This run uses the IHP SG13G2 PDK with a modified .lib file. The gates' delay, capacitance and power values were changed, so the results differ from those of the original IHP SG13G2. The other PDK files (.lef, .gds, wire RC) are unchanged.

## config.mk

```make
export PLATFORM = ihp-sg13g2
export DESIGN_NAME = ped_req_cond
export DESIGN_NICKNAME = d
export VERILOG_FILES = /design/src/rtl/ped_req_cond.sv
export SDC_FILE = /design/constraint.sdc
export NUM_CORES = 1
export LEC_CHECK = 0
export BUFFER_PORTS_ARGS = -buffer_cell sg13g2_buf_2
export CAP_MARGIN = 20
export CELL_PAD_IN_SITES_DETAIL_PLACEMENT = 1
export CELL_PAD_IN_SITES_GLOBAL_PLACEMENT = 2
export CORE_ASPECT_RATIO = 0.6
export CORE_MARGIN = 24
export CORE_UTILIZATION = 30
export CTS_BUF_LIST = sg13g2_buf_8 sg13g2_buf_16
export DETAILED_ROUTE_END_ITERATION = 7
export LIB_FILES = /design/modified/sg13g2_stdcell_typ_1p20V_25C.lib
export PLACE_DENSITY = 0.78
export SLEW_MARGIN = 40
export SYNTH_ARGS = -nofsm -noshare
export SYNTH_HDL_FRONTEND = slang
export SYNTH_SLANG_ARGS = --single-unit
```

## constraint.sdc

```tcl
create_clock -name clk -period 0.8 [get_ports clk]
set_input_delay 0.04 -clock clk [delete_from_list [all_inputs] [get_ports clk]]
set_output_delay 0.04 -clock clk [all_outputs]
set_load 0.005 [all_outputs]
```

## src/rtl/ped_req_cond.sv

```systemverilog
// Pedestrian request conditioner: synchronises and debounces the crossing button,
// holds a ped request until served, then blocks repeat presses for a hold-off window.
// Optional accepted-press counter is built only when PED_PRESS_COUNT_EN is defined.
`timescale 1ns/1ps
module ped_req_cond #(
  parameter int unsigned DB_CYCLES = 4,
  parameter int unsigned HOLDOFF   = 8
) (
  input  logic       clk,
  input  logic       rst,
  input  logic       btn_raw,
  input  logic       walk,
  output logic       ped,
  output logic       wait_lamp,
  output logic       btn_clean,
  output logic [7:0] press_cnt
);

  typedef enum logic [1:0] {IDLE, REQ, SERVE, HOLD} state_t;

  localparam logic [7:0] DB_LAST = 8'(DB_CYCLES - 1);
  localparam logic [7:0] HO_LAST = (HOLDOFF == 0) ? 8'd0 : 8'(HOLDOFF - 1);

  state_t     state, state_nxt;
  logic       s1, s2, btn_clean_d;
  logic [7:0] dc, hc;
  logic       press;

  // NOTE: sequential state uses non-blocking assignments so every flop samples pre-edge values.
  always_ff @(posedge clk or negedge rst) begin
    if (!rst) begin
      s1          <= 1'b0;
      s2          <= 1'b0;
      dc          <= '0;
      btn_clean   <= 1'b0;
      btn_clean_d <= 1'b0;
    end else begin
      s1          <= btn_raw;
      s2          <= s1;
      btn_clean_d <= btn_clean;
      if (s2 == btn_clean) begin
        dc <= '0;
      end else if (dc == DB_LAST) begin
        btn_clean <= s2;
        dc        <= '0;
      end else begin
        dc <= dc + 8'd1;
      end
    end
  end

  assign press = btn_clean & ~btn_clean_d;

  // NOTE: every always_comb output gets a default first so no path can infer a latch.
  always_comb begin
    state_nxt = state;
    case (state)
      IDLE:    if (press) state_nxt = REQ;
      REQ:     if (walk) state_nxt = SERVE;
      SERVE:   if (!walk) state_nxt = (HOLDOFF == 0) ? IDLE : HOLD;
      HOLD:    if (hc == HO_LAST) state_nxt = IDLE;
      default: state_nxt = IDLE;
    endcase
  end

  always_ff @(posedge clk or negedge rst) begin
    if (!rst) begin
      state     <= IDLE;
      hc        <= '0;
      ped       <= 1'b0;
      wait_lamp <= 1'b0;
    end else begin
      state     <= state_nxt;
      ped       <= (state_nxt == REQ);
      wait_lamp <= (state_nxt == REQ);
      // hc is parked at zero while serving so HOLD always starts a fresh count
      if (state == SERVE) begin
        hc <= '0;
      end else if (state == HOLD) begin
        hc <= hc + 8'd1;
      end
    end
  end

`ifdef PED_PRESS_COUNT_EN
  always_ff @(posedge clk or negedge rst) begin
    if (!rst) begin
      press_cnt <= '0;
    end else if (state == IDLE && state_nxt == REQ && press_cnt != 8'hFF) begin
      press_cnt <= press_cnt + 8'd1;
    end
  end
`else
  assign press_cnt = 8'd0;
`endif

endmodule

```

## ihp-sg13g2_excerpts/config.mk

```make
# From ihp-sg13g2/config.mk (excerpt)
# The design's config.mk overrides what is set with ?=.
export DONT_USE_CELLS += \
sg13g2_lgcp_1 \
sg13g2_sighold \
sg13g2_slgcp_1 \
sg13g2_dfrbp_2
export IO_PLACER_V ?= Metal2
export IO_PLACER_H ?= Metal3
export CORE_MARGIN ?= 17.5
export PLACE_DENSITY ?= 0.65
export MIN_ROUTING_LAYER    ?= Metal2
export MAX_ROUTING_LAYER    ?= Metal5
```

## ihp-sg13g2_excerpts/tech.lef

```lef
# From ihp-sg13g2/lef/sg13g2_tech.lef (excerpt)
LAYER Metal1
  TYPE ROUTING ;
  DIRECTION HORIZONTAL ;
  PITCH 0.42 ;
  WIDTH 0.16 ;
END Metal1
LAYER Metal2
  TYPE ROUTING ;
  DIRECTION VERTICAL ;
  PITCH 0.48 ;
  WIDTH 0.20 ;
END Metal2
LAYER Metal3
  TYPE ROUTING ;
  DIRECTION HORIZONTAL ;
  PITCH 0.42 ;
  WIDTH 0.20 ;
END Metal3
LAYER Metal4
  TYPE ROUTING ;
  DIRECTION VERTICAL ;
  PITCH 0.48 ;
  WIDTH 0.20 ;
END Metal4
LAYER Metal5
  TYPE ROUTING ;
  DIRECTION HORIZONTAL ;
  PITCH 0.42 ;
  WIDTH 0.20 ;
END Metal5
# From ihp-sg13g2/lef/sg13g2_stdcell.lef (excerpt)
SITE CoreSite
  CLASS CORE ;
  SIZE 0.48 BY 3.78 ;
END CoreSite
```

## ihp-sg13g2_excerpts/setRC.tcl

```tcl
# From ihp-sg13g2/setRC.tcl (excerpt)
# Resistance in kohm and capacitance in pF, per um of wire. Final timing uses extracted values instead.
set_layer_rc -layer Metal2 -resistance 2.53519E-03 -capacitance 1.69121E-04
set_layer_rc -layer Metal3 -resistance 1.54329E-03 -capacitance 1.82832E-04
set_layer_rc -layer Metal4 -resistance 6.31424E-04 -capacitance 1.66454E-04
set_layer_rc -layer Metal5 -resistance 6.84051E-04 -capacitance 8.57431E-05
set_wire_rc -signal -resistance 2.07259E-03 -capacitance 1.73072E-04
set_wire_rc -clock -resistance 2.48603E-03 -capacitance 1.44812E-04
```

## ihp-sg13g2_excerpts/modified/cells.lib

```liberty
/* Modified .lib (not the original IHP SG13G2 values) */
/* Excerpt of the modified library that the flow read. It holds, for a selection of cell families,
   the type with the most total area after synthesis (run 1). Some cells of the worst setup path
   after synthesis (run 1) are included. Delay tables are given for some arcs of that path, cut to
   the rows and columns near its slews and loads. Of an arc's conditions, only those that set its
   delay on the path are kept. The other tables are samples, cut to their first index points.
   Everything else is left out. */
/* /design/modified/sg13g2_stdcell_typ_1p20V_25C.lib (modified) */
library (sg13g2_stdcell_typ_1p20V_25C) {
  delay_model : table_lookup;
  capacitive_load_unit (1,pf);
  leakage_power_unit : "1pW";
  time_unit : "1ns";
  voltage_unit : "1V";
  nom_voltage : 1.2;
  power_lut_template (POWER_7x7ds1) {
    variable_1 : input_transition_time;
    variable_2 : total_output_net_capacitance;
  }
  lu_table_template (TIMING_DELAY_7x7ds1) {
    variable_1 : input_net_transition;
    variable_2 : total_output_net_capacitance;
  }
  power_lut_template (passive_POWER_7x1ds1) {
    variable_1 : input_transition_time;
  }
  cell (sg13g2_a221oi_1) {
    area : 14.5152;
    cell_leakage_power : 183.113;
    pin (Y) {
      direction : "output";
      function : "!((A1*A2)+(B1*B2)+C1)";
      max_capacitance : 0.3;
      timing () {
        related_pin : "A2";
        timing_sense : negative_unate;
        timing_type : combinational;
        when : "(A1 * !B1 * !B2 * !C1)";
        cell_fall (TIMING_DELAY_7x7ds1) {
          index_1 ("0.0966, 0.174, 0.3294");
          index_2 ("0.001, 0.0234");
          values ( \
            "0.0901613, 0.196514", \
            "0.114315, 0.230597", \
            "0.150711, 0.287889" \
          );
        }
      }
    }
    pin (A1) {
      direction : "input";
      capacitance : 0.00290722;
    }
    pin (A2) {
      direction : "input";
      capacitance : 0.00294242;
    }
    pin (B1) {
      direction : "input";
      capacitance : 0.00286604;
    }
    pin (B2) {
      direction : "input";
      capacitance : 0.00296018;
    }
    pin (C1) {
      direction : "input";
      capacitance : 0.00279878;
    }
  }
  cell (sg13g2_and2_1) {
    area : 9.072;
    cell_leakage_power : 126.601;
    pin (X) {
      direction : "output";
      function : "(A*B)";
      max_capacitance : 0.3;
      timing () {
        related_pin : "A";
        timing_sense : positive_unate;
        timing_type : combinational;
        cell_rise (TIMING_DELAY_7x7ds1) {
          index_1 ("0.0186, 0.0966, 0.174");
          index_2 ("0.001, 0.0234, 0.039");
          values ( \
            "0.0669605, 0.136433, 0.180573", \
            "0.0994721, 0.169927, 0.213991", \
            "0.120807, 0.192097, 0.236388" \
          );
        }
      }
    }
    pin (A) {
      direction : "input";
      capacitance : 0.00292394;
    }
    pin (B) {
      direction : "input";
      capacitance : 0.00291654;
    }
  }
  cell (sg13g2_buf_1) {
    area : 7.2576;
    cell_leakage_power : 136.793;
    pin (X) {
      direction : "output";
      function : "A";
      max_capacitance : 0.3;
      timing () {
        related_pin : "A";
        timing_sense : positive_unate;
        timing_type : combinational;
        cell_rise (TIMING_DELAY_7x7ds1) {
          index_1 ("0.0186, 0.0966, 0.174");
          index_2 ("0.001, 0.0234, 0.039");
          values ( \
            "0.0342936, 0.0795673, 0.109635", \
            "0.0572523, 0.102967, 0.133084", \
            "0.0716137, 0.117838, 0.147897" \
          );
        }
      }
    }
    pin (A) {
      direction : "input";
      capacitance : 0.00278397;
    }
  }
  cell (sg13g2_dfrbpq_1) {
    area : 48.9888;
    cell_leakage_power : 648.355;
    pin (Q) {
      direction : "output";
      function : "IQ";
      max_capacitance : 0.3;
      timing () {
        related_pin : "CLK";
        timing_sense : non_unate;
        timing_type : rising_edge;
        cell_rise (TIMING_DELAY_7x7ds1) {
          index_1 ("0.0186, 0.0966");
          index_2 ("0.0234, 0.039, 0.0648");
          values ( \
            "0.190538, 0.22779, 0.289598", \
            "0.223344, 0.260695, 0.322196" \
          );
        }
      }
    }
    pin (CLK) {
      direction : "input";
      capacitance : 0.00321283;
      internal_power () {
        rise_power (passive_POWER_7x1ds1) {
          index_1 ("0.0186, 0.0966");
          values ( \
            "0.0177853, 0.0171634" \
          );
        }
      }
    }
    pin (D) {
      direction : "input";
      capacitance : 0.00164676;
    }
    pin (RESET_B) {
      direction : "input";
      capacitance : 0.00590053;
    }
    ff (IQ,IQN) {
      clear : "RESET_B'";
      clocked_on : "CLK";
      next_state : "D";
    }
  }
  cell (sg13g2_inv_1) {
    area : 5.4432;
    cell_leakage_power : 82.5342;
    pin (Y) {
      direction : "output";
      function : "!(A)";
      max_capacitance : 0.3;
      timing () {
        related_pin : "A";
        timing_sense : negative_unate;
        timing_type : combinational;
        cell_rise (TIMING_DELAY_7x7ds1) {
          index_1 ("0.0186, 0.0966");
          index_2 ("0.001, 0.0234");
          values ( \
            "0.0129558, 0.053485", \
            "0.025095, 0.0802488" \
          );
        }
      }
    }
    pin (A) {
      direction : "input";
      capacitance : 0.00341227;
    }
  }
  cell (sg13g2_mux2_1) {
    area : 18.144;
    cell_leakage_power : 211.852;
    pin (X) {
      direction : "output";
      function : "(!S*A0)+(S*A1)";
      max_capacitance : 0.3;
      timing () {
        related_pin : "A0";
        timing_sense : positive_unate;
        timing_type : combinational;
        cell_rise (TIMING_DELAY_7x7ds1) {
          index_1 ("0.0186, 0.0966, 0.174");
          index_2 ("0.001, 0.0234");
          values ( \
            "0.055989, 0.106037", \
            "0.081157, 0.13144", \
            "0.0982836, 0.1492" \
          );
        }
      }
    }
    pin (A0) {
      direction : "input";
      capacitance : 0.00367033;
    }
    pin (A1) {
      direction : "input";
      capacitance : 0.00380769;
    }
    pin (S) {
      direction : "input";
      capacitance : 0.00666641;
    }
  }
  cell (sg13g2_nand2_1) {
    area : 7.2576;
    cell_leakage_power : 123.493;
    pin (Y) {
      direction : "output";
      function : "!(A*B)";
      max_capacitance : 0.3;
      internal_power () {
        related_pin : "B";
        rise_power (POWER_7x7ds1) {
          index_1 ("0.0186, 0.0966, 0.174");
          index_2 ("0.001, 0.0234");
          values ( \
            "0.00193733, 0.00208386", \
            "0.00178582, 0.00194866", \
            "0.00190137, 0.00188742" \
          );
        }
      }
    }
    pin (A) {
      direction : "input";
      capacitance : 0.00323224;
    }
    pin (B) {
      direction : "input";
      capacitance : 0.00333549;
    }
  }
  cell (sg13g2_nand3_1) {
    area : 9.072;
    pin (Y) {
      direction : "output";
      function : "!(A*B*C)";
      max_capacitance : 0.3;
      timing () {
        related_pin : "B";
        timing_sense : negative_unate;
        timing_type : combinational;
        cell_fall (TIMING_DELAY_7x7ds1) {
          index_1 ("0.0186, 0.0966");
          index_2 ("0.001, 0.0234, 0.039");
          values ( \
            "0.0570468, 0.201848, 0.301359", \
            "0.084852, 0.23868, 0.338692" \
          );
        }
      }
    }
    pin (A) {
      direction : "input";
      capacitance : 0.00322534;
    }
    pin (B) {
      direction : "input";
      capacitance : 0.00337063;
    }
    pin (C) {
      direction : "input";
      capacitance : 0.00333667;
    }
  }
  cell (sg13g2_nor2b_1) {
    area : 9.072;
    cell_leakage_power : 177.151;
    pin (Y) {
      direction : "output";
      function : "!(A+!B_N)";
      max_capacitance : 0.3;
    }
    pin (A) {
      direction : "input";
      capacitance : 0.00312812;
    }
    pin (B_N) {
      direction : "input";
      capacitance : 0.00242455;
    }
  }
  cell (sg13g2_nor4_2) {
    area : 21.7728;
    pin (Y) {
      direction : "output";
      function : "!(A+B+C+D)";
      max_capacitance : 0.6;
      timing () {
        related_pin : "D";
        timing_sense : negative_unate;
        timing_type : combinational;
        cell_rise (TIMING_DELAY_7x7ds1) {
          index_1 ("0.0186, 0.0966, 0.174");
          index_2 ("0.001, 0.0468");
          values ( \
            "0.0597753, 0.326317", \
            "0.0830757, 0.35091", \
            "0.100234, 0.377123" \
          );
        }
      }
    }
    pin (A) {
      direction : "input";
      capacitance : 0.006162;
    }
    pin (B) {
      direction : "input";
      capacitance : 0.00611736;
    }
    pin (C) {
      direction : "input";
      capacitance : 0.0060691;
    }
    pin (D) {
      direction : "input";
      capacitance : 0.00592135;
    }
  }
  cell (sg13g2_o21ai_1) {
    area : 9.072;
    cell_leakage_power : 117.775;
    pin (Y) {
      direction : "output";
      function : "!((A1+A2)*B1)";
      max_capacitance : 0.3;
      timing () {
        related_pin : "A1";
        timing_sense : negative_unate;
        timing_type : combinational;
        cell_rise (TIMING_DELAY_7x7ds1) {
          index_1 ("0.0186, 0.0966, 0.174");
          index_2 ("0.001, 0.0234");
          values ( \
            "0.0748625, 0.250462", \
            "0.10679, 0.286756", \
            "0.12755, 0.317817" \
          );
        }
      }
    }
    pin (A1) {
      direction : "input";
      capacitance : 0.00377614;
    }
    pin (A2) {
      direction : "input";
      capacitance : 0.00374147;
    }
    pin (B1) {
      direction : "input";
      capacitance : 0.00359479;
    }
  }
  cell (sg13g2_or4_1) {
    area : 14.5152;
    cell_leakage_power : 116.662;
    pin (X) {
      direction : "output";
      function : "(A+B+C+D)";
      max_capacitance : 0.3;
      timing () {
        related_pin : "A";
        timing_sense : positive_unate;
        timing_type : combinational;
        cell_rise (TIMING_DELAY_7x7ds1) {
          index_1 ("0.0186, 0.0966, 0.174");
          index_2 ("0.001, 0.0234, 0.039");
          values ( \
            "0.041881, 0.0850584, 0.112453", \
            "0.0685906, 0.111673, 0.139077", \
            "0.0870474, 0.130896, 0.1582" \
          );
        }
      }
      internal_power () {
        related_pin : "D";
        rise_power (POWER_7x7ds1) {
          index_1 ("0.0186, 0.0966");
          index_2 ("0.001, 0.0234, 0.039");
          values ( \
            "0.00762147, 0.00821953, 0.00822311", \
            "0.00733143, 0.00779026, 0.00792209" \
          );
        }
      }
    }
    pin (A) {
      direction : "input";
      capacitance : 0.00253609;
    }
    pin (B) {
      direction : "input";
      capacitance : 0.00244721;
    }
    pin (C) {
      direction : "input";
      capacitance : 0.0024151;
    }
    pin (D) {
      direction : "input";
      capacitance : 0.00233464;
    }
  }
  cell (sg13g2_tielo) {
    area : 7.2576;
    cell_leakage_power : 72.31;
    pin (L_LO) {
      direction : "output";
      function : "0";
    }
  }
  cell (sg13g2_xnor2_1) {
    area : 14.5152;
    cell_leakage_power : 208.401;
    pin (Y) {
      direction : "output";
      function : "!(A^B)";
      max_capacitance : 0.3;
      timing () {
        related_pin : "A";
        timing_sense : non_unate;
        timing_type : combinational;
        cell_rise (TIMING_DELAY_7x7ds1) {
          index_1 ("0.0186, 0.0966");
          index_2 ("0.001, 0.0234");
          values ( \
            "0.0549401, 0.188279", \
            "0.0827572, 0.220769" \
          );
        }
      }
    }
    pin (A) {
      direction : "input";
      capacitance : 0.00579044;
    }
    pin (B) {
      direction : "input";
      capacitance : 0.00524096;
    }
  }
}
```

The following results are with the modified .lib, not the original.
The excerpt's cells in the synthesized netlist (run 1).
Instances and area: dfrbpq_1 (count 23, area of all instances 1126.7 µm²); nand2_1 (count 12, area of all instances 87.1 µm²); nand3_1 (count 9, area of all instances 81.6 µm²); or4_1 (count 5, area of all instances 72.6 µm²); buf_1 (count 9, area of all instances 65.3 µm²); a221oi_1 (count 4, area of all instances 58.1 µm²); o21ai_1 (count 6, area of all instances 54.4 µm²); and2_1 (count 5, area of all instances 45.4 µm²); nor2b_1 (count 5, area of all instances 45.4 µm²); mux2_1 (count 2, area of all instances 36.3 µm²); inv_1 (count 6, area of all instances 32.7 µm²); xnor2_1 (count 2, area of all instances 29.0 µm²); nor4_2 (count 1, area of all instances 21.8 µm²); tielo (count 1, area of all instances 7.3 µm²); other types (15) (count 37, area of all instances 404.6 µm²); all cells (count 127, area of all instances 2168.2 µm²).

Worst setup path after synthesis (run 1), arc by arc. Ideal clock, no wire load.

Kind: reg2reg. Launch clock arrival: 0.0000 ns.

Arc by arc: dfrbpq_1 (arc CLK -> Q, edges rise -> rise, slew at the input 0.0000 ns, output load 0.0238 pF, cell delay 0.1836 ns, arrival at the output 0.1836 ns); nand3_1 (arc B -> Y, edges rise -> fall, slew at the input 0.0900 ns, output load 0.0123 pF, cell delay 0.1598 ns, arrival at the output 0.3434 ns); nor4_2 (arc D -> Y, edges fall -> rise, slew at the input 0.1383 ns, output load 0.0069 pF, cell delay 0.1277 ns, arrival at the output 0.4711 ns); a221oi_1 (arc A2 -> Y, edges rise -> fall, slew at the input 0.1275 ns, output load 0.0017 pF, cell delay 0.1030 ns, arrival at the output 0.5742 ns).

Arrival: 0.5742 ns. Data required time: 0.6829 ns. Path slack: 0.1087 ns.

The following results are with the modified .lib, not the original.
==> results.md, run 1 <==
* Outcome: complete, no violations
* Reg-to-reg startpoint: hc[0]$_DFFE_PN0P_
* Worst reg2reg endpoint: hc[5]$_DFFE_PN0P_
* Worst setup SP type: flip-flop
* Min Tclk post-route at 0.759 ns
* Post-DRT Antenna Nets at 0
* Comb pwr share at 0.183
* Hold Startpoint: btn_raw
* Max-fanout violation count at 0
* I/O pins at 15
* Die ar. at 0.0180 mm2
* Reg-to-reg slack, setup at 0.04 ns
* First-pass GRT wire length at 6410 um
* Hold crit path type: input pin to flip-flop
* Hold Vio Cnt, Final at 0
* Congestion Overflow GR at 0
* Mapped Area at 0.00217 mm2
* Clock transition at path regs at 0.02 ns
* Layout fillers at 466
* Slew Limit Headroom at 0.929
* Leakage at 0.322 uW
* Post-synth cell types at 29
* Synth Instances at 127
* Num Clock Sinks at 23
* Row count at 16
* Initial antenna violation count at 0
* Largest net degree at the start of global routing at 9
* Unrepaired setup endpoints after global routing: true
* Largest fanout on the critical path at 8
* H-tree levels at 2
* Crit path kind: flip-flop to flip-flop
* DR WL Metal4 at 42 um
* Metal2 wire length at 2100 um
* Inserted Diodes at 0
* CTS max path bufs at 2
* Hold Crit Endpoint: s1$_DFF_PN0_
* Starting Density at 0.328
* P_int at 4210 uW
* Fraction of layout cells with a size suffix above 1 at 0.160
* Die Ht at 114 um
* Crit. Startpoint: hc[0]$_DFFE_PN0P_
* GPL Wtd Cong at 0.465
* Worst Reg-to-Reg Cells at 4
* Pwr/cell area at 2140 mW/mm2
* Avg Synthesized Cell Area at 17.1 um2
* Number of synthesized register bits at 23
* TritonCTS clock tree: built
* Sequential share of power at 0.663
* WL Metal3 at 1820 um
* Iter 0 DRT Violations at 53
* Drt drc at 0
* Max VDD drop at 12000 uV
* Final setup violation count at 0
* Net switching power at 1010 uW
* Worst Max-Slew Pin Slew at 0.178 ns
* Worst-skew pair later-pin latency at 0.10 ns
* Synthesis Warnings at 1
* I/O Buffers at 6
* Max Cap Viol at 0
* Via count at 964
* Layout area overhead at 12.5%
* CTS buffer count at 5
* Clock Power Share at 0.155
* FMAX at 1320 MHz
* Critical Path RT at 0.78 ns
* WHS Path Cells at 1
* Vias per inst at 6.43
* Switching share of power at 0.194
* GR Util All Layers at 0.0319
* Placeable Area at 0.00662 mm2
* Sum Neg Setup Slack at 0 ns
* Crit path capture type: flip-flop
* Seq/Total Area, Yosys at 0.520
* Setup slack after layout at 0.0405 ns
* DPL Wire Length at 3000 um
* Final nets at 155
* DR pass1 iterations at 4
* Clock skew at 0.000744 ns
* Die Wd at 158 um
* DP Worst Slack at -0.0240 ns
* CTS Hold Bufs at 0
* Arrival time worst endpoint at 0.74 ns
* Tapcells at 0
* Fin crit share at 0.949
* Drt wl/cell at 26.4 um
* WL final at 3960 um
* CTS root buf: buf_8
* Number of global-route vias before repair at 1041
* Final Slew Violations at 0
## cell families after synthesis
group           after synthesis  synth area share
mux                           3            0.0259
buf+inv                      19            0.0644
other cells                   1           0.00335
xor+xnor                      4            0.0268
simple gates                 60             0.272
flops                        23             0.520
compound gates               17            0.0879
## area by class of cell
class | instances | area [um2] | area share
sequential | 23 | 1140 | 0.466
multi-input combinational | 84 | 907 | 0.372
timing repair buffer | 23 | 181 | 0.0744
clock buffer | 5 | 118 | 0.0484
tie | 8 | 58.1 | 0.0238
inverter | 6 | 32.7 | 0.0134
clock inverter | 1 | 5.44 | 0.00223
## routing by layer
layer / global-route usage / part of all wire / vias up
Metal5: 0 / 0 / -
Metal4: 0 / 0.011 / 0
Metal3: 0.0519 / 0.46 / 14
Metal2: 0.0790 / 0.53 / 451
Metal1: - / - / 499
## worst max path at each step
stage,end,slack [ns]
CTS,dc[5]$_DFF_PN0_,0.02
global placement,state[0]$_DFF_PN0_,0.03
detailed placement,state[0]$_DFF_PN0_,-0.02
floorplan,state[0]$_DFF_PN0_,0.11
finish,hc[5]$_DFFE_PN0P_,0.04
global route,hc[5]$_DFFE_PN0P_,-0.02
## critical path: stages, from the launching register on
cell      delay [ns]
dfrbpq_2        0.19
nand4_1         0.12
buf_2           0.10
o21ai_1         0.11
nand3_1         0.12
## cell usage in the layout (no fill, tap or decap)
cell | netlist | layout
dfrbpq_1 | 23 | 18
buf_1 | 9 | 15
nand2_1 | 12 | 12
nand3_1 | 9 | 9
tielo | 1 | 8
buf_2 | 3 | 8
inv_1 | 6 | 7
o21ai_1 | 6 | 6
or4_1 | 5 | 5
nor2b_1 | 5 | 5
and2_1 | 5 | 5
nand2b_1 | 7 | 5
dfrbpq_2 | 0 | 5
buf_8 | 0 | 5
a221oi_1 | 4 | 4
nand4_1 | 4 | 4
nor2_1 | 4 | 4
a21o_1 | 4 | 4
a21oi_1 | 3 | 3
and3_1 | 2 | 2
nand2b_2 | 0 | 2
xor2_1 | 2 | 2
xnor2_1 | 2 | 2
nand3b_1 | 2 | 2
mux2_1 | 2 | 2
nor4_2 | 1 | 1
and4_2 | 0 | 1
nor4_1 | 1 | 1
or3_2 | 1 | 1
mux2_2 | 1 | 1
nor3_1 | 1 | 1
## stage by stage
stage	std cells	hold slack [ns]	power (uW)	cell area [um2]	utilization
2_1_floorplan	134	0.0677	4060	2220	-
3_3_place_gp	142	0.108	4280	2280	0.344
3_5_place_dp	142	0.109	4350	2280	0.344
4_1_cts	149	0.00563	5190	2410	0.364
5_1_grt	150	0.00144	5420	2440	0.368
6_report	150	0.00972	5220	2440	0.368
## repair_timing
action / CTS / global route
gates resized for setup: 1 / 8
setup buffers: 1 / 1
gates cloned: 0 / 0
pin swaps: 1 / 6
endpoints found under the setup margin: 4 / 10
## synthesized netlist by cell type, drive strengths merged
cell type   n  area, um2
nor4        2       32.7
tielo       1       7.26
xnor2       2       29.0
nand2      12       87.1
nor2b       5       45.4
dfrbpq     23       1130
nor2        4       29.0
o21ai       6       54.4
or3         1       14.5
a21oi       3       27.2
nor3        1       9.07
a221oi      4       58.1
and2        5       45.4
nand3       9       81.6
or4         5       72.6
mux2        3       56.2
nand3b      2       25.4
nand2b      7       63.5
xor2        2       29.0
inv         6       32.7
and3        2       25.4
buf        13        107
nand4       4       43.5
a21o        4       50.8
and4        1       14.5
## sequential cells by signal, summed over array words and instances (netlist names)
signal and cells:
state 2, hc 8, btn_clean 1, dc 8
s2 1, btn_clean_d 1, wait_lamp 1, s1 1
## power by group through the flow
stage / registers, uW / logic [uW] / clock network [uW]
finish: 3460 / 953 / 809
global route: 3500 / 1050 / 877
CTS: 3410 / 947 / 827
detailed placement: 3430 / 920 / 0
global placement: 3400 / 877 / 0
floorplan: 3360 / 705 / 0
No activity file was read; power rests on OpenSTA's default activity.
==> inputs of run 2 (changes only) <==
CTS_BUF_LIST = not set   (was sg13g2_buf_8 sg13g2_buf_16)
The following results are with the modified .lib, not the original.
==> results.md, run 2 (synthesized netlist as in run 1, its figures left out) <==
* Outcome: complete, no violations
* GPL Wtd Cong at 0.465 (unchanged)
* Max-fanout violation count at 0 (unchanged)
* Hold crit path type: input pin to asynchronous set/reset pin
* Clock transition at path regs at 0.03 ns (about the same)
* Critical Path RT at 0.82 ns (+0.04 ns)
* Final setup violation count at 0 (unchanged)
* Clock skew at 0.000742 ns (-0.00000205 ns)
* Slew Limit Headroom at 0.924 (-0.00549)
* Leakage at 0.318 uW (-1.3%)
* Worst setup SP type: flip-flop
* Via count at 1007 (+4.5%)
* CTS max path bufs at 2 (unchanged)
* Worst Max-Slew Pin Slew at 0.191 ns (+0.0138 ns)
* I/O pins at 15 (unchanged)
* H-tree levels at 2 (unchanged)
* Row count at 16 (unchanged)
* Post-DRT Antenna Nets at 0 (unchanged)
* Top Registers: dc: 8 flops, hc: 8 flops, state: 2 flops
* CTS buffer count at 5 (unchanged)
* Fin cells at 158 (+5.3%)
* Hold Slack at 0.101 ns (+0.0918 ns)
* Placeable Area at 0.00662 mm2 (unchanged)
* DP Worst Slack at -0.0240 ns (unchanged)
* Arrival time worst endpoint at 0.78 ns (+0.04 ns)
* Reg-to-reg slack, setup at 0.04 ns (about the same)
* Pwr/cell area at 2040 mW/mm2 (-4.6%)
* Worst-skew pair later-pin latency at 0.13 ns (+0.03 ns)
* First-pass GRT wire length at 6420 um (+0.22%)
* FMAX at 1310 MHz (-0.43%)
* Congestion Overflow GR at 0 (unchanged)
* Inserted Diodes at 0 (unchanged)
* DPL Wire Length at 3000 um (unchanged)
* Num Clock Sinks at 23 (unchanged)
* Largest net degree at the start of global routing at 9 (unchanged)
* Crit path capture type: flip-flop
* Min Tclk post-route at 0.763 ns (+0.00327 ns)
* Initial antenna violation count at 0 (unchanged)
* Die ar. at 0.0180 mm2 (unchanged)
* I/O Buffers at 6 (unchanged)
* Most used cells in the layout excluding fill and tap cells: buf_1, dfrbpq_1, nand2_1
* Drt drc at 0 (unchanged)
* Largest fanout on the critical path at 8 (unchanged)
* Post-layout util at 0.372 (+0.00329)
* Max Cap Viol at 0 (unchanged)
* Final nets at 163 (+5.2%)
* Fin crit share at 0.953 (+0.00408)
* Starting Density at 0.328 (unchanged)
* WL final at 4180 um (+5.4%)
* Die Wd at 158 um (unchanged)
* Layout area overhead at 13.5%
* CTS root buf: buf_4
* Most common cell after layout, fill and taps aside: buf_1
* TritonCTS clock tree: built
* Vias per inst at 6.37 (-0.83%)
* Number of global-route vias before repair at 1054 (+1.2%)
* DR pass1 iterations at 4 (unchanged)
* Die Ht at 114 um (unchanged)
* Final Slew Violations at 0 (unchanged)
* GR Util All Layers at 0.0319 (unchanged)
* Crit path kind: flip-flop to flip-flop
* Drt wl/cell at 26.4 um (about the same)
* Placed insts at 142 (unchanged)
* Hold Vio Cnt, Final at 0 (unchanged)
* Max VDD drop at 10800 uV (-9.3%)
* Tapcells at 0 (unchanged)
* Setup slack after layout at 0.0373 ns (-0.00327 ns)
* Iter 0 DRT Violations at 77 (+45%)
* Fraction of layout cells with a size suffix above 1 at 0.152 (-0.00810)
* Unrepaired setup endpoints after global routing: true
-- run 2: per-stage QoR --
stage	power, uW	cell area (um2)	TNS, ns
2_1_floorplan	4060	2220	0
3_3_place_gp	4280	2280	0
3_5_place_dp	4350	2280	-0.0492
4_1_cts	4890	2380	0
5_1_grt	5220	2460	-0.0660
6_report	5030	2460	0
-- run 2: metal layers --
layer / track usage / routed length, um / vias up
Metal3: 0.0513 / 1900 / 8
Metal4: 0 / 27 / 0
Metal5: 0 / 0 / -
Metal2: 0.0798 / 2240 / 487
Metal1: - / - / 512
-- run 2: cell type report --
cell class              instances  area, um2
tie cells                       8       58.1
clock inverters                 1       5.44
multi-input cells              84        907
fillers                       469       4160
inverters                       6       32.7
clock buffers                   5       72.6
flip-flops and latches         23       1140
repair buffers                 31        249
-- run 2: worst paths after layout --
path                                    from            endpoint  cells past startpoint
hold reg to reg                 s1$_DFF_PN0_        s2$_DFF_PN0_                      0
hold / removal                           rst     dc[6]$_DFF_PN0_                      1
min in group clk                        walk  state[1]$_DFF_PN0_                      3
max in group asynchronous                rst     dc[1]$_DFF_PN0_                      2
setup reg to reg           hc[2]$_DFFE_PN0P_   hc[5]$_DFFE_PN0P_                      4
setup / recovery           hc[2]$_DFFE_PN0P_   hc[5]$_DFFE_PN0P_                      4
-- run 2: timing repair --
item	in CTS	in global routing
endpoints found under the hold margin	1	0
gates resized for setup	1	8
hold buffers	1	0
setup endpoints to repair	4	13
setup buffers	1	8
cloned	0	0
pin swaps	2	8
-- run 2: critical path, cell delays in order (launching register included) --
cell and delay [ns]:
dfrbpq_2 0.18, nand4_1 0.14, buf_2 0.10, o21ai_1 0.12, nand3_1 0.11
-- run 2: power by group --
group          internal (uW)  total [uW]  switching [uW]
clock network            251         527             275
logic                    555        1060             506
registers               3200        3440             235
total                   4010        5030            1020
==> inputs of run 3 (changes only) <==
ABC_AREA = 1   (was not set)
PLACE_DENSITY = 0.8   (was 0.78)
The following results are with the modified .lib, not the original.
==> results.md, run 3 <==
* Number of synthesized register bits at 23 (unchanged)
* CTS max path bufs at 2 (unchanged)
* Sum Neg Setup Slack at 0 ns (unchanged)
* Reg-to-reg startpoint: dc[0]$_DFF_PN0_
* Fin crit share at 0.945 (-0.00816)
* Outcome: complete, no violations
* Largest net degree at the start of global routing at 9 (unchanged)
* WL Metal3 at 1700 um (-11%)
* Final nets at 158 (-3.1%)
* Tapcells at 0 (unchanged)
* Row count at 16 (unchanged)
* Synthesis Warnings at 1 (unchanged)
* Crit. Startpoint: dc[0]$_DFF_PN0_
* Hold Startpoint: walk
* Drt wl/cell at 23.2 um (-12%)
* DR pass1 iterations at 4 (unchanged)
* Mapped Area at 0.00201 mm2 (-7.1%)
* Largest fanout on the critical path at 5 (-3)
* Pwr/cell area at 2020 mW/mm2 (-1.3%)
* Number of global-route vias before repair at 912 (-13%)
* Starting Density at 0.315 (-0.0122)
* Top Registers: dc: 8 flops, hc: 8 flops, state: 2 flops
* Die Ht at 111 um (-2.1%)
* Max VDD drop at 19700 uV (+81%)
* DPL Wire Length at 2730 um (-8.9%)
* Placeable Area at 0.00639 mm2 (-3.5%)
* TritonCTS clock tree: built
* Final setup violation count at 0 (unchanged)
* Avg Synthesized Cell Area at 15.9 um2 (-7.1%)
* Drt drc at 0 (unchanged)
* FMAX at 1320 MHz (+0.86%)
* Most common library cells after synthesis: dfrbpq_1, inv_1, nor2_1
* Critical Path RT at 0.83 ns (about the same)
* Seq/Total Area, Yosys at 0.559 (+0.0398)
* Crit path kind: flip-flop to flip-flop
* Most frequent cell after synthesis: dfrbpq_1
* Num Clock Sinks at 23 (unchanged)
* Area contributors post-synth: dfrbpq_1, nor2_1, inv_1, nand2_1, nor3_1
* Max-fanout violation count at 0 (unchanged)
* Worst Max-Slew Pin Slew at 0.204 ns (+0.0125 ns)
* Clock transition at path regs at 0.03 ns (about the same)
* Slew Limit Headroom at 0.919 (-0.00500)
* Unrepaired setup endpoints after global routing: true
* Arrival time worst endpoint at 0.79 ns (about the same)
* Final Slew Violations at 0 (unchanged)
* Layout area overhead at 13.8%
* Die ar. at 0.0171 mm2 (-4.6%)
* Crit path capture type: flip-flop
* First-pass GRT wire length at 5700 um (-11%)
* Post-synth cell types at 26 (-10%)
* Hold crit path type: input pin to flip-flop
* Clock skew at 0.00108 ns (+0.000340 ns)
* Congestion Overflow GR at 0 (unchanged)
* Reg-to-reg slack, setup at 0.04 ns (about the same)
* DR WL Metal4 at 42 um (+56%)
* Hold Vio Cnt, Final at 0 (unchanged)
* Worst-skew pair later-pin latency at 0.13 ns (about the same)
* Leakage at 0.313 uW (-1.7%)
* Post-DRT Antenna Nets at 0 (unchanged)
* Most common cell after layout, fill and taps aside: inv_1
* Die Wd at 154 um (-2.5%)
* I/O pins at 15 (unchanged)
* Inserted Diodes at 0 (unchanged)
* GPL Wtd Cong at 0.493 (+6.2%)
* Vias per inst at 5.56 (-13%)
* Hold Slack at 0.147 ns (+0.0457 ns)
* H-tree levels at 2 (unchanged)
* Fraction of layout cells with a size suffix above 1 at 0.216 (+0.0638)
* Iter 0 DRT Violations at 15 (-81%)
* Area share of the leading cell type in the synthesized netlist at 0.559 (+0.0398)
* Synth Instances at 127 (unchanged)
* Metal2 wire length at 1800 um (-20%)
* GR Util All Layers at 0.0301 (-0.00184)
* Dominant cell type by area after synthesis: dfrbpq_1
* Most used cells in the layout excluding fill and tap cells: inv_1, dfrbpq_1, nor2_1
* CTS root buf: buf_4
* WL final at 3540 um (-15%)
* I/O Buffers at 6 (unchanged)
* Ys flop type: dfrbpq_1
* Max layer used: Metal4
* Max Cap Viol at 0 (unchanged)
* CTS buffer count at 5 (unchanged)
* Worst setup SP type: flip-flop
* Via count at 850 (-16%)
* Min Tclk post-route at 0.756 ns (-0.00652 ns)
* Initial antenna violation count at 0 (unchanged)
-- run 3: changes by cell type after synthesis, moves of 4 or more --
cell,previous run,this run
and2_1,5,1
inv_1,6,21
nand2b_1,7,2
nand3_1,9,2
nand4_1,4,0
nor2_1,4,19
nor3_1,1,8
nor3_2,0,4
-- run 3: layout make-up --
cell class                 instances  area (um2)
multi-input combinational         72         717
clock buffer                       5        72.6
tie                                8        58.1
inverter                          22         123
fill                             464        4100
clock inverter                     1        5.44
timing repair buffer              22         183
sequential                        23        1130
-- run 3: worst max-delay path, stage by stage (launching register included) --
cell	delay, ns
dfrbpq_2	0.17
nand2_2	0.09
or4_1	0.15
buf_1	0.06
buf_1	0.04
or4_1	0.10
inv_2	0.02
nor3_2	0.03
-- run 3: repair_timing --
action                                  4_1_cts  5_1_grt
setup buffers                                 0        9
endpoints found under the setup margin        0        8
hold buffers                                  1        0
gates resized for setup                       0       10
endpoints found under the hold margin         1        0
-- run 3: cell families (layout without fill, tap and decap cells) --
| family | count (synthesis) | after routing | synth area share |
|---|---|---|---|
| multiplexers | 1 | 1 | 0.00901 |
| AND/OR/NAND/NOR | 57 | 57 | 0.261 |
| XOR/XNOR | 1 | 1 | 0.00721 |
| flip-flops | 23 | 23 | 0.559 |
| AO/OA/AOI/OAI | 13 | 13 | 0.0666 |
| other | 1 | 8 | 0.00360 |
| buffers and inverters | 31 | 50 | 0.0928 |
-- run 3: where the power goes --
group / internal (uW) / total (uW) / switching, uW
Sequential: 3120 / 3260 / 132
Clock: 251 / 527 / 276
Combinational: 369 / 842 / 473
Total: 3740 / 4620 / 880
-- run 3: path summary, 6_finish.rpt --
check	to	depth (start not counted)
max	dc[7]$_DFF_PN0_	7
min	state[1]$_DFF_PN0_	3
max reg2reg	dc[7]$_DFF_PN0_	7
min reg2reg	s2$_DFF_PN0_	0
max in group asynchronous	hc[0]$_DFFE_PN0P_	2
min in group asynchronous	dc[1]$_DFF_PN0_	2
-- run 3: per-stage QoR --
step	setup WS [ns]	cell area, um2	instances	util	total power, uW
global route	-0.0147	2290	153	0.359	4810
floorplan	0.114	2060	134	-	3790
CTS	0.00117	2190	144	0.343	4560
finish	0.0438	2290	153	0.359	4620
global placement	0.0338	2100	137	0.328	4000
detailed placement	0.0108	2100	137	0.328	4040
-- run 3: routing by layer --
layer / track usage / vias up
Metal1: - / 462
Metal2: 0.0737 / 382
Metal3: 0.0496 / 6
Metal4: 0 / 0
Metal5: 0 / -
